`src/rtl/adpll_pkg.sv`:
```
// Shared ADPLL types and constants: phase-detector FSM states, saturation limit, default error width.
package adpll_pkg;

    localparam int unsigned ADPLL_ERROR_WIDTH = 6;

    typedef enum logic [1:0] {
        PDET_IDLE,
        PDET_REF_LEAD,
        PDET_FB_LEAD,
        PDET_DRAIN
    } pdet_state_t;

    // Largest symmetric magnitude of a signed word: 2^(width-1)-1.
    function automatic int unsigned pdet_sat_limit(input int unsigned width);
        return (32'd1 << (width - 1)) - 32'd1;
    endfunction

endpackage

```
`src/rtl/phase_detector_counter_edge_sync.sv`:
```
// edge_sync: 2-flop synchronizer plus registered rising-edge pulse for an asynchronous input.
module edge_sync (
    input  logic clk_i,
    input  logic reset_i,
    input  logic d_i,
    output logic edge_o
);

    logic       sync1_q;
    logic       sync2_q;
    logic       dly_q;
    logic       edge_q;
    logic [1:0] fill_q;

    // dly_q holds high until the sync chain carries real samples, so a level
    // already high at reset release must first go low before it counts as an edge.
    always_ff @(posedge clk_i) begin
        if (reset_i) begin
            sync1_q <= 1'b0;
            sync2_q <= 1'b0;
            dly_q   <= 1'b1;
            fill_q  <= 2'b00;
            edge_q  <= 1'b0;
        end else begin
            sync1_q <= d_i;
            sync2_q <= sync1_q;
            fill_q  <= {fill_q[0], 1'b1};
            dly_q   <= fill_q[1] ? sync2_q : 1'b1;
            edge_q  <= fill_q[1] & sync2_q & ~dly_q;
        end
    end

    assign edge_o = edge_q;

endmodule

```
`src/rtl/phase_detector_counter.sv`:
```
// Counter-based bang-magnitude phase detector; optional lock detector under ADPLL_LOCK_DETECT_EN.
module phase_detector_counter
    import adpll_pkg::*;
#(
    parameter int unsigned ERROR_WIDTH = ADPLL_ERROR_WIDTH
`ifdef ADPLL_LOCK_DETECT_EN
    ,
    parameter int unsigned LOCK_TOL    = 2,
    parameter int unsigned LOCK_COUNT  = 16
`endif
) (
    input  logic                          gen_clk_i,
    input  logic                          reset_i,
    input  logic                          ref_i,
    input  logic                          fb_i,
    output logic signed [ERROR_WIDTH-1:0] error_o,
    output logic                          error_valid_o
`ifdef ADPLL_LOCK_DETECT_EN
    ,
    output logic                          lock_o
`endif
);

    localparam int unsigned CNT_W = ERROR_WIDTH - 1;
    localparam int unsigned SAT   = pdet_sat_limit(ERROR_WIDTH);
    localparam logic [CNT_W-1:0]       CNT_LAST = CNT_W'(SAT - 1);
    localparam logic [ERROR_WIDTH-1:0] SAT_MAG  = ERROR_WIDTH'(SAT);

    logic ref_edge;
    logic fb_edge;

    pdet_state_t                   state_q, state_d;
    logic [CNT_W-1:0]              cnt_q, cnt_d;
    logic                          drain_ref_q, drain_ref_d;
    logic signed [ERROR_WIDTH-1:0] error_q, error_d;
    logic                          valid_q, valid_d;

    logic                   emit;
    logic                   emit_neg;
    logic [ERROR_WIDTH-1:0] emit_mag;
    logic [ERROR_WIDTH-1:0] k_mag;
    logic                   drain_opp;
    logic                   drain_same;

    edge_sync u_ref_sync (
        .clk_i   (gen_clk_i),
        .reset_i (reset_i),
        .d_i     (ref_i),
        .edge_o  (ref_edge)
    );

    edge_sync u_fb_sync (
        .clk_i   (gen_clk_i),
        .reset_i (reset_i),
        .d_i     (fb_i),
        .edge_o  (fb_edge)
    );

    always_ff @(posedge gen_clk_i) begin
        if (reset_i) begin
            state_q     <= PDET_IDLE;
            cnt_q       <= '0;
            drain_ref_q <= 1'b0;
            error_q     <= '0;
            valid_q     <= 1'b0;
        end else begin
            state_q     <= state_d;
            cnt_q       <= cnt_d;
            drain_ref_q <= drain_ref_d;
            error_q     <= error_d;
            valid_q     <= valid_d;
        end
    end

    // Measurement FSM; k_mag is the edge offset when the opposite edge lands this cycle.
    always_comb begin
        state_d     = state_q;
        cnt_d       = cnt_q;
        drain_ref_d = drain_ref_q;
        emit        = 1'b0;
        emit_neg    = 1'b0;
        emit_mag    = '0;
        k_mag       = ERROR_WIDTH'(cnt_q) + ERROR_WIDTH'(1);
        drain_opp   = drain_ref_q ? fb_edge : ref_edge;
        drain_same  = drain_ref_q ? ref_edge : fb_edge;

        case (state_q)
            PDET_IDLE: begin
                if (ref_edge && fb_edge) begin
                    emit = 1'b1;
                end else if (ref_edge) begin
                    state_d = PDET_REF_LEAD;
                    cnt_d   = '0;
                end else if (fb_edge) begin
                    state_d = PDET_FB_LEAD;
                    cnt_d   = '0;
                end
            end
            PDET_REF_LEAD, PDET_FB_LEAD: begin
                emit_neg = (state_q == PDET_FB_LEAD);
                if (emit_neg ? ref_edge : fb_edge) begin
                    emit     = 1'b1;
                    emit_mag = k_mag;
                    state_d  = PDET_IDLE;
                    cnt_d    = '0;
                end else if (emit_neg ? fb_edge : ref_edge) begin
                    emit     = 1'b1;
                    emit_mag = SAT_MAG;
                    cnt_d    = '0;
                end else if (cnt_q == CNT_LAST) begin
                    emit        = 1'b1;
                    emit_mag    = SAT_MAG;
                    state_d     = PDET_DRAIN;
                    drain_ref_d = ~emit_neg;
                    cnt_d       = '0;
                end else begin
                    cnt_d = cnt_q + CNT_W'(1);
                end
            end
            PDET_DRAIN: begin
                if (drain_opp) begin
                    state_d = PDET_IDLE;
                end else if (drain_same) begin
                    state_d = drain_ref_q ? PDET_REF_LEAD : PDET_FB_LEAD;
                    cnt_d   = '0;
                end
            end
            default: begin
                state_d = PDET_IDLE;
                cnt_d   = '0;
            end
        endcase

        valid_d = emit;
        error_d = emit ? $signed(emit_neg ? (ERROR_WIDTH'(0) - emit_mag) : emit_mag) : error_q;
    end

    assign error_o       = error_q;
    assign error_valid_o = valid_q;

`ifdef ADPLL_LOCK_DETECT_EN
    localparam int unsigned LCK_W = $clog2(LOCK_COUNT + 1);
    localparam logic [LCK_W-1:0]       LOCK_FULL = LCK_W'(LOCK_COUNT);
    localparam logic [ERROR_WIDTH-1:0] TOL_MAG   = ERROR_WIDTH'(LOCK_TOL);

    logic [LCK_W-1:0] lock_cnt_q, lock_cnt_d;
    logic             lock_q, lock_d;

    always_ff @(posedge gen_clk_i) begin
        if (reset_i) begin
            lock_cnt_q <= '0;
            lock_q     <= 1'b0;
        end else begin
            lock_cnt_q <= lock_cnt_d;
            lock_q     <= lock_d;
        end
    end

    // Lock updates on the same edge as the valid pulse it judges.
    always_comb begin
        lock_cnt_d = lock_cnt_q;
        lock_d     = lock_q;
        if (emit) begin
            if ((emit_mag <= TOL_MAG) && (emit_mag != SAT_MAG)) begin
                lock_cnt_d = (lock_cnt_q == LOCK_FULL) ? LOCK_FULL : lock_cnt_q + LCK_W'(1);
                lock_d     = (lock_cnt_d == LOCK_FULL);
            end else begin
                lock_cnt_d = '0;
                lock_d     = 1'b0;
            end
        end
    end

    assign lock_o = lock_q;
`endif

endmodule

```
`config.mk`:
```
export PLATFORM = asap7
export DESIGN_NAME = phase_detector_counter
export DESIGN_NICKNAME = d
export VERILOG_FILES = /design/src/rtl/adpll_pkg.sv /design/src/rtl/phase_detector_counter_edge_sync.sv /design/src/rtl/phase_detector_counter.sv
export SDC_FILE = /design/constraint.sdc
export NUM_CORES = 1
export LEC_CHECK = 0
export ABC_AREA = 0
export CAP_MARGIN = 20
export CORE_MARGIN = 0.75
export CORE_UTILIZATION = 25
export CORNER = TC
export CTS_CLUSTER_SIZE = 28
export DETAILED_ROUTE_END_ITERATION = 8
export DONT_BUFFER_PORTS = 1
export PLACE_DENSITY = 0.46
export REMOVE_ABC_BUFFERS = 1
export SLEW_MARGIN = 20
export SYNTH_ARGS = -nofsm -noshare
export SYNTH_HDL_FRONTEND = slang
export SYNTH_SLANG_ARGS = --single-unit
```
`constraint.sdc`:
```
# times in ps, capacitances in fF
create_clock -name gen_clk_i -period 357 [get_ports gen_clk_i]
set_input_delay 71.4 -clock gen_clk_i [delete_from_list [all_inputs] [get_ports gen_clk_i]]
set_output_delay 71.4 -clock gen_clk_i [all_outputs]
set_load 2 [all_outputs]
```
==> results of run 1 <==
==> routing by layer <==
layer	global-route usage (%)	vias to the layer above	part of all wire, %
M1	-	512	-
M7	0	-	0
M3	7.43	73	48
M2	8.08	688	41
M5	1.95	0	4.2
M6	0	0	0
M4	0.637	14	6.7
==> kinds of logic after synthesis <==
family | after synthesis | synth area share [%]
compound gates | 39 | 22.4
xor+xnor | 8 | 6.67
buf+inv | 29 | 9.17
flops | 25 | 37.9
simple gates | 51 | 23.8
==> metrics by stage <==
stage          utilization, %  setup slack [ps]  instances  power (W)
2_1_floorplan               -              63.6        144  0.0000894
3_3_place_gp             27.3              55.6        212  0.0000898
3_5_place_dp             27.3              52.5        212  0.0000899
4_1_cts                  27.8              53.3        216   0.000133
5_1_grt                  27.8              43.2        216   0.000135
6_report                 27.8              53.3        216   0.000132
==> cell type report <==
cell class / instances / area, µm²
flip-flops and latches: 25 / 7.29
repair buffers: 4 / 0.350
multi-input cells: 98 / 10.2
inverters: 21 / 0.933
clock buffers: 4 / 0.423
well taps: 64 / 1.87
fillers: 317 / 54.5
==> final timing paths <==
| path | from | slack (ps) | to |
|---|---|---|---|
| worst min-delay path | reset_i | 4 | u_ref_sync.fill_q[1] |
| worst max register to register | cnt_q[3] | 53 | error_o[2] |
| worst min register to register | u_ref_sync.sync1_q | 46 | u_ref_sync.sync2_q |
| worst max-delay path | cnt_q[3] | 53 | error_o[2] |
==> report_power, final <==
part            total (W)  switching (W)  internal [W]
sequential      0.0000835    0.000000612     0.0000829
clock           0.0000462      0.0000258     0.0000205
combinational  0.00000249     0.00000153   0.000000940
==> state kept, by name (all words and copies together), names as in the netlist <==
name,cells
drain_ref_q,1
u_ref_sync.sync2_q,1
u_fb_sync.dly_q,1
u_ref_sync.fill_q,1
error_valid_o,1
u_fb_sync.edge_o,1
u_ref_sync.edge_o,1
u_ref_sync.sync1_q,1
u_fb_sync.fill_q,1
error_o,6
u_fb_sync.sync2_q,1
cnt_q,5
state_q,2
u_fb_sync.sync1_q,1
u_ref_sync.dly_q,1
==> cell usage in the layout (no fill, tap or decap) <==
cell type and instances:
OR4x1 1, AOI22x1 1, XNOR2x2 3, INVx1 20, AND2x2 10, AND4x1 1
AOI21x1 1, AND3x1 9, AO32x1 2, OA211x2 6, OR3x1 10, NAND2x1 4
BUFx3 4, AO221x1 1, OR5x1 1, AOI211x1 1, BUFx2 3, OA21x2 14
OAI21x1 2, XOR2x2 5, DFFHQNx1 25, NOR2x1 10, AND4x2 2, INVx2 1
OR2x2 3, OAI22x1 3, AO21x1 8, BUFx10 1
==> critical path: cells and delay by family, from the launching register on <==
kind,cells,cell delay [ps]
simple gates,2,111
flops,1,80
compound gates,3,96
buf+inv,1,9
==> metrics.log, run 1 <==
INFO  metric outcome = complete, no violations
INFO  metric critical_path.cell_chain = OR4x1 -> OA21x2 -> OR3x1 -> AO221x1 -> INVx1 -> OA21x2
INFO  metric place.port_buffers = 0
INFO  metric cts.path.max_buffers = 2
INFO  metric synthCells = roughly 150
INFO  metric achievable-frequency = 3290 MHz
INFO  metric critPathMostFrequentCell = OA21x2
INFO  metric drt-initial-drc-count = 19
INFO  metric ios = 11
INFO  metric critPathMaxStageDelay = about 80 ps
INFO  metric route.detailed.drc = 0
INFO  metric cap_violations = 0
INFO  metric cts-buffers-inserted = 3
INFO  metric timing.critical_path.required = 402 ps
INFO  metric worstHoldPathType = in2reg
INFO  metric worstPathArrival = between 300 and 400 ps
INFO  metric setup-violations-final = 0
INFO  metric criticalPathCategory = reg2reg
INFO  metric grt_pass1_vias = 1148
INFO  metric synthTopCellsByCount = DFFHQNx1 (25), INVx1 (20), OA21x2 (14)
INFO  metric grt_remaining_overflow = 0
INFO  metric yosysWarningCount = 1
INFO  metric maximum_level_of_the_cts_h_tree = 1
INFO  metric max-vdd-ir-drop = roughly 0.0011 V
INFO  metric tritoncts_num_sinks = 25
INFO  metric clockRootBuffer = BUFx2
INFO  metric fp.dieArea = 105 µm²
INFO  metric crit_fanout = 9
INFO  metric netlist_area_before_placement = between 15 and 20 µm²
INFO  metric wire_length_of_the_first_global_routing_pass = approximately 520 µm
INFO  metric slowest_stage = DFFHQNx1
INFO  metric post_synth.cell_area_avg = ~0.13 µm²
INFO  metric netlist-cell-type-count = 29
INFO  metric p_leak = a little over 20 nW
INFO  metric area_delta_synth_final = 9.40%
INFO  metric worstMarginPinSlew = approximately 86 ps
INFO  metric drt-pass1-iter-count = 2
INFO  metric routed_via_density = a little under 6
INFO  metric maxSlewViolCount = 0
INFO  metric coreArea = 75.6 µm²
INFO  metric fin_worst_hold_slack = roughly 3.8 ps
INFO  metric worstSkewPairLatency = ~50 ps
INFO  metric period_needed = between 300 and 400 ps
INFO  metric power.density_cell_area = around 6300 mW/mm²
INFO  metric wl = 313 µm
INFO  metric post-dp-hpwl = roughly 240 µm
INFO  metric grt.total_usage = under 10%
INFO  metric clkTransAtPathRegs = roughly 44 ps
INFO  metric postPlaceCellArea = 20.6 µm²
INFO  metric grt_max_degree = 15
INFO  metric synthMostInstantiatedCell = DFFHQNx1
INFO  metric layout_worst_path_cycle_share = between 80% and 90%
INFO  metric m4_wl = around 21 µm
INFO  metric worst_setup_path_end_kind = register
INFO  metric die_y = approximately 10 µm
INFO  metric synth.yosys.seq_area_share = a little under two fifths
INFO  metric final_cell_area = 21.0 µm²
INFO  metric ys_top_cells_by_area = DFFHQNx1 (38%), OA21x2 (7.4%), AND2x2 (4.5%)
INFO  metric postCtsResizedCells = 0
INFO  metric routabilityCongestion = ~0.54
INFO  metric synthFlopType = DFFHQNx1
INFO  metric wl_m2 = 127 µm
INFO  metric floorplan.initialDensity = roughly a quarter
INFO  metric grt_setup_unrepaired = no
INFO  metric reg2regPathDepth = 6
INFO  metric clock_tree_from_tritoncts = done
INFO  metric asyncSetResetFlopFracSynth = 0%
INFO  metric antennaDiodeCount = 0
INFO  metric wl_per_cell = ~1.4 µm
INFO  metric postSynthRegisterBits = 25
INFO  metric cts-hold-fix-buffers = 0
INFO  metric cts.repair_timing.setup_buffer_count = 0
INFO  metric dieWidth = ~10 µm
INFO  metric final_hold_violation_count = 0
INFO  metric dr_wl_m3 = between 150 and 200 µm
INFO  metric num_vias = approximately 1300
INFO  metric layout-drive-gt1-share = 34.2%
INFO  metric timing.hold.worst_path_depth = 1
INFO  metric post-synth-top-area-cell = DFFHQNx1
INFO  metric synth_top_cell_area_share = 37.9%
INFO  metric setup-tns-final = 0 ps
INFO  metric drtAntennaViolNets = 0
INFO  metric timing.clock.skew = between 4 and 5 ps
INFO  metric critPathLaunchType = register
INFO  metric slew_headroom = roughly 73%
INFO  metric core.rowCount = 32
INFO  metric num-nets-final = ~160
No activity file was read; power rests on OpenSTA's default activity.
==> run 2: changes to the inputs <==
--- a/config.mk
+++ b/config.mk
@@ -7,5 +7,5 @@
 export LEC_CHECK = 0
 export ABC_AREA = 0
-export CAP_MARGIN = 20
+export CAP_MARGIN = 10
 export CORE_MARGIN = 0.75
 export CORE_UTILIZATION = 25
@@ -19,3 +19,5 @@
 export SYNTH_ARGS = -nofsm -noshare
 export SYNTH_HDL_FRONTEND = slang
+export SYNTH_HIERARCHICAL = 1
+export SYNTH_MINIMUM_KEEP_SIZE = 0
 export SYNTH_SLANG_ARGS = --single-unit
==> constraint.sdc (replaced) <==
# times in ps, capacitances in fF
create_clock -name gen_clk_i -period 357 [get_ports gen_clk_i]
set_input_delay 0 -clock gen_clk_i [delete_from_list [all_inputs] [get_ports gen_clk_i]]
set_output_delay 0 -clock gen_clk_i [all_outputs]
set_load 2 [all_outputs]
==> metrics.log, run 2 <==
INFO  metric outcome = complete, no violations
INFO  metric final_cell_mix = DFFHQNx1 (27), INVx1 (22), BUFx2 (16)
INFO  metric cap_violations = 0
INFO  metric max-vdd-ir-drop = between 0.002 and 0.0025 V
INFO  metric postPlaceCellArea = between 20 and 25 µm²
INFO  metric post-synth-top-area-cell = DFFHQNx1
INFO  metric critPathMaxStageDelay = roughly 57 ps
INFO  metric filler_cell_count = around 360
INFO  metric wire_length_of_the_first_global_routing_pass = 572 µm
INFO  metric wl = approximately 350 µm
INFO  metric grt_pass1_vias = 1270
INFO  metric netlist-cell-type-count = 34
INFO  metric routabilityCongestion = ~0.54
INFO  metric post_synth.cell_area_avg = 0.127 µm²
INFO  metric setup-tns-final = 0 ps
INFO  metric layout-drive-gt1-share = approximately two fifths
INFO  metric final_cell_area = 24.0 µm²
INFO  metric drt-pass1-iter-count = 3
INFO  metric worst_setup_path_end_kind = register
INFO  metric worstHoldPathType = in2reg
INFO  metric grt_setup_unrepaired = no
INFO  metric criticalPathCategory = reg2reg
INFO  metric layout_worst_path_cycle_share = 91.9%
INFO  metric slew_headroom = 69.1%
INFO  metric route.detailed.drc = 0
INFO  metric path_delay_family = compound AO/OA/AOI/OAI gates
INFO  metric synthMostInstantiatedCell = DFFHQNx1
INFO  metric cts-buffers-inserted = 3
INFO  metric place.port_buffers = 0
INFO  metric tritoncts_num_sinks = 27
INFO  metric synthFlopType = DFFHQNx1
INFO  metric clock_tree_from_tritoncts = done
INFO  metric coreArea = about 82 µm²
INFO  metric worstMarginPinSlew = just under 100 ps
INFO  metric final_hold_violation_count = 0
INFO  metric antennaDiodeCount = 0
INFO  metric critical_path.cell_chain = INVx1 -> INVx1 -> OR4x1 -> OA211x2 -> OA21x2 -> XOR2x2 -> AO221x1 -> OA211x2
INFO  metric yosysWarningCount = 34
INFO  metric grt.total_usage = a little under 4%
INFO  metric timing.critical_path.required = 398 ps
INFO  metric num_vias = about 1400
INFO  metric num-nets-final = ~180
INFO  metric largest_reg_flops = 6
INFO  metric dieWidth = around 11 µm
INFO  metric crit_fanout = 9
INFO  metric achievable-frequency = a little over 3000 MHz
INFO  metric die_y = 10.7 µm
INFO  metric layout.cells.most_common = DFFHQNx1
INFO  metric timing.clock.skew = about 5.5 ps
INFO  metric report.power.total = ~0.00014 W
INFO  metric cts-hold-fix-buffers = 13
INFO  metric worst-path-buf-inv = 2
INFO  metric asyncSetResetFlopFracSynth = 0%
INFO  metric core.rowCount = 33
INFO  metric ios = 11
INFO  metric grt_max_degree = 17
INFO  metric postSynthRegisterBits = 27
INFO  metric worstPathArrival = between 300 and 400 ps
INFO  metric p_leak = between 20 and 25 nW
INFO  metric maxSlewViolCount = 0
INFO  metric power.density_cell_area = 6020 mW/mm²
INFO  metric period_needed = 328 ps
INFO  metric wl_per_cell = 1.41 µm
INFO  metric routed_via_density = between 5 and 6
INFO  metric area_delta_synth_final = 13.3%
INFO  metric setup-violations-final = 0
INFO  metric synth_top_cell_area_share = a little under two fifths
INFO  metric clkTransAtPathRegs = around 47 ps
INFO  metric cts.path.max_buffers = 2
INFO  metric maximum_level_of_the_cts_h_tree = 1
INFO  metric reg2reg_setup_slack = between 20 and 30 ps
INFO  metric grt_remaining_overflow = 0
INFO  metric critPathLaunchType = register
INFO  metric fp.dieArea = roughly 110 µm²
INFO  metric synthCells = between 150 and 200
INFO  metric slowest_stage = DFFHQNx1
INFO  metric netlist_area_before_placement = 21.2 µm²
INFO  metric clockRootBuffer = BUFx2
INFO  metric postCtsResizedCells = 0
INFO  metric synthTopCellsByCount = DFFHQNx1 (27), INVx1 (22), NOR2x1 (11), OA21x2 (11), AND2x2 (10)
INFO  metric drt-initial-drc-count = 22
INFO  metric drtAntennaViolNets = 0
INFO  metric post-dp-hpwl = 239 µm
INFO  metric worstSkewPairLatency = ~52 ps
INFO  metric ys_top_cells_by_area = DFFHQNx1 (37%), OA21x2 (5.3%), INVx1 (4.5%)
INFO  metric floorplan.initialDensity = 25.9%
INFO  metric synth.yosys.seq_area_share = 37.2%
INFO  metric cts.repair_timing.setup_buffer_count = 0
-- run 2: changes by cell type after synthesis, moves of 3 or more --
cell | previous run | this run
AND3x1 | 9 | 5
AOI21x1 | 1 | 5
NAND2x1 | 4 | 8
OA21x2 | 14 | 11
-- run 2: worst paths after layout --
kind                              to  cells after the start               from
setup / recovery          error_o[2]                      8  u_ref_sync/edge_o
hold / removal    u_ref_sync/sync1_q                      5              ref_i
setup reg to reg          error_o[2]                      8  u_ref_sync/edge_o
hold reg to reg      u_fb_sync/dly_q                      1  u_fb_sync/sync2_q
-- run 2: stage by stage --
step / cells / util (%) / hold slack [ps] / worst slack, ps
2_1_floorplan: 159 / - / -6.76 / 48.7
3_3_place_gp: 228 / 27.7 / -2.46 / 39.4
3_5_place_dp: 228 / 27.7 / -2.38 / 36.8
4_1_cts: 245 / 29.3 / 5.39 / 31.1
5_1_grt: 245 / 29.3 / 5.88 / 21.5
6_report: 245 / 29.3 / 8.43 / 29.1
-- run 2: logic make-up (layout without fill, tap and decap cells) --
family	count (synthesis)	count (layout)	synth area share, %
flops	27	27	37.2
xor+xnor	7	7	5.30
buf+inv	33	45	8.95
simple gates	57	57	25.1
compound gates	43	43	23.5
-- run 2: area by class of cell --
| type | count | area [µm²] | area share [%] |
|---|---|---|---|
| Multi-Input combinational cell | 107 | 11.4 | 47.6 |
| Sequential cell | 27 | 7.87 | 32.8 |
| Tap cell | 66 | 1.92 | 8.02 |
| Timing Repair Buffer | 16 | 1.21 | 5.04 |
| Inverter | 25 | 1.15 | 4.80 |
| Clock buffer | 4 | 0.423 | 1.76 |
-- run 2: worst reg2reg max path, stage delays in order (launching register included) --
cell and delay [ps]:
DFFHQNx1 57, INVx1 33, INVx1 31, OR4x1 44, OA211x2 39, OA21x2 30, XOR2x2 34, AO221x1 23
OA211x2 26
-- run 2: metal layers --
layer / global-route usage, % / routed length, µm / vias up
M2: 9.63 / 157 / 731
M7: 0 / 0 / -
M4: 1.33 / 24 / 4
M3: 7.36 / 159 / 47
M5: 0.601 / 3 / 0
M6: 0 / 0 / 0
M1: - / - / 583
-- run 2: power breakdown --
group / leakage (nW) / switching [W] / total [W] / internal (W)
sequential: 5.97 / 0.000000882 / 0.0000905 / 0.0000896
combinational: 16.3 / 0.00000347 / 0.00000648 / 0.00000300
clock: 0.512 / 0.0000270 / 0.0000474 / 0.0000205
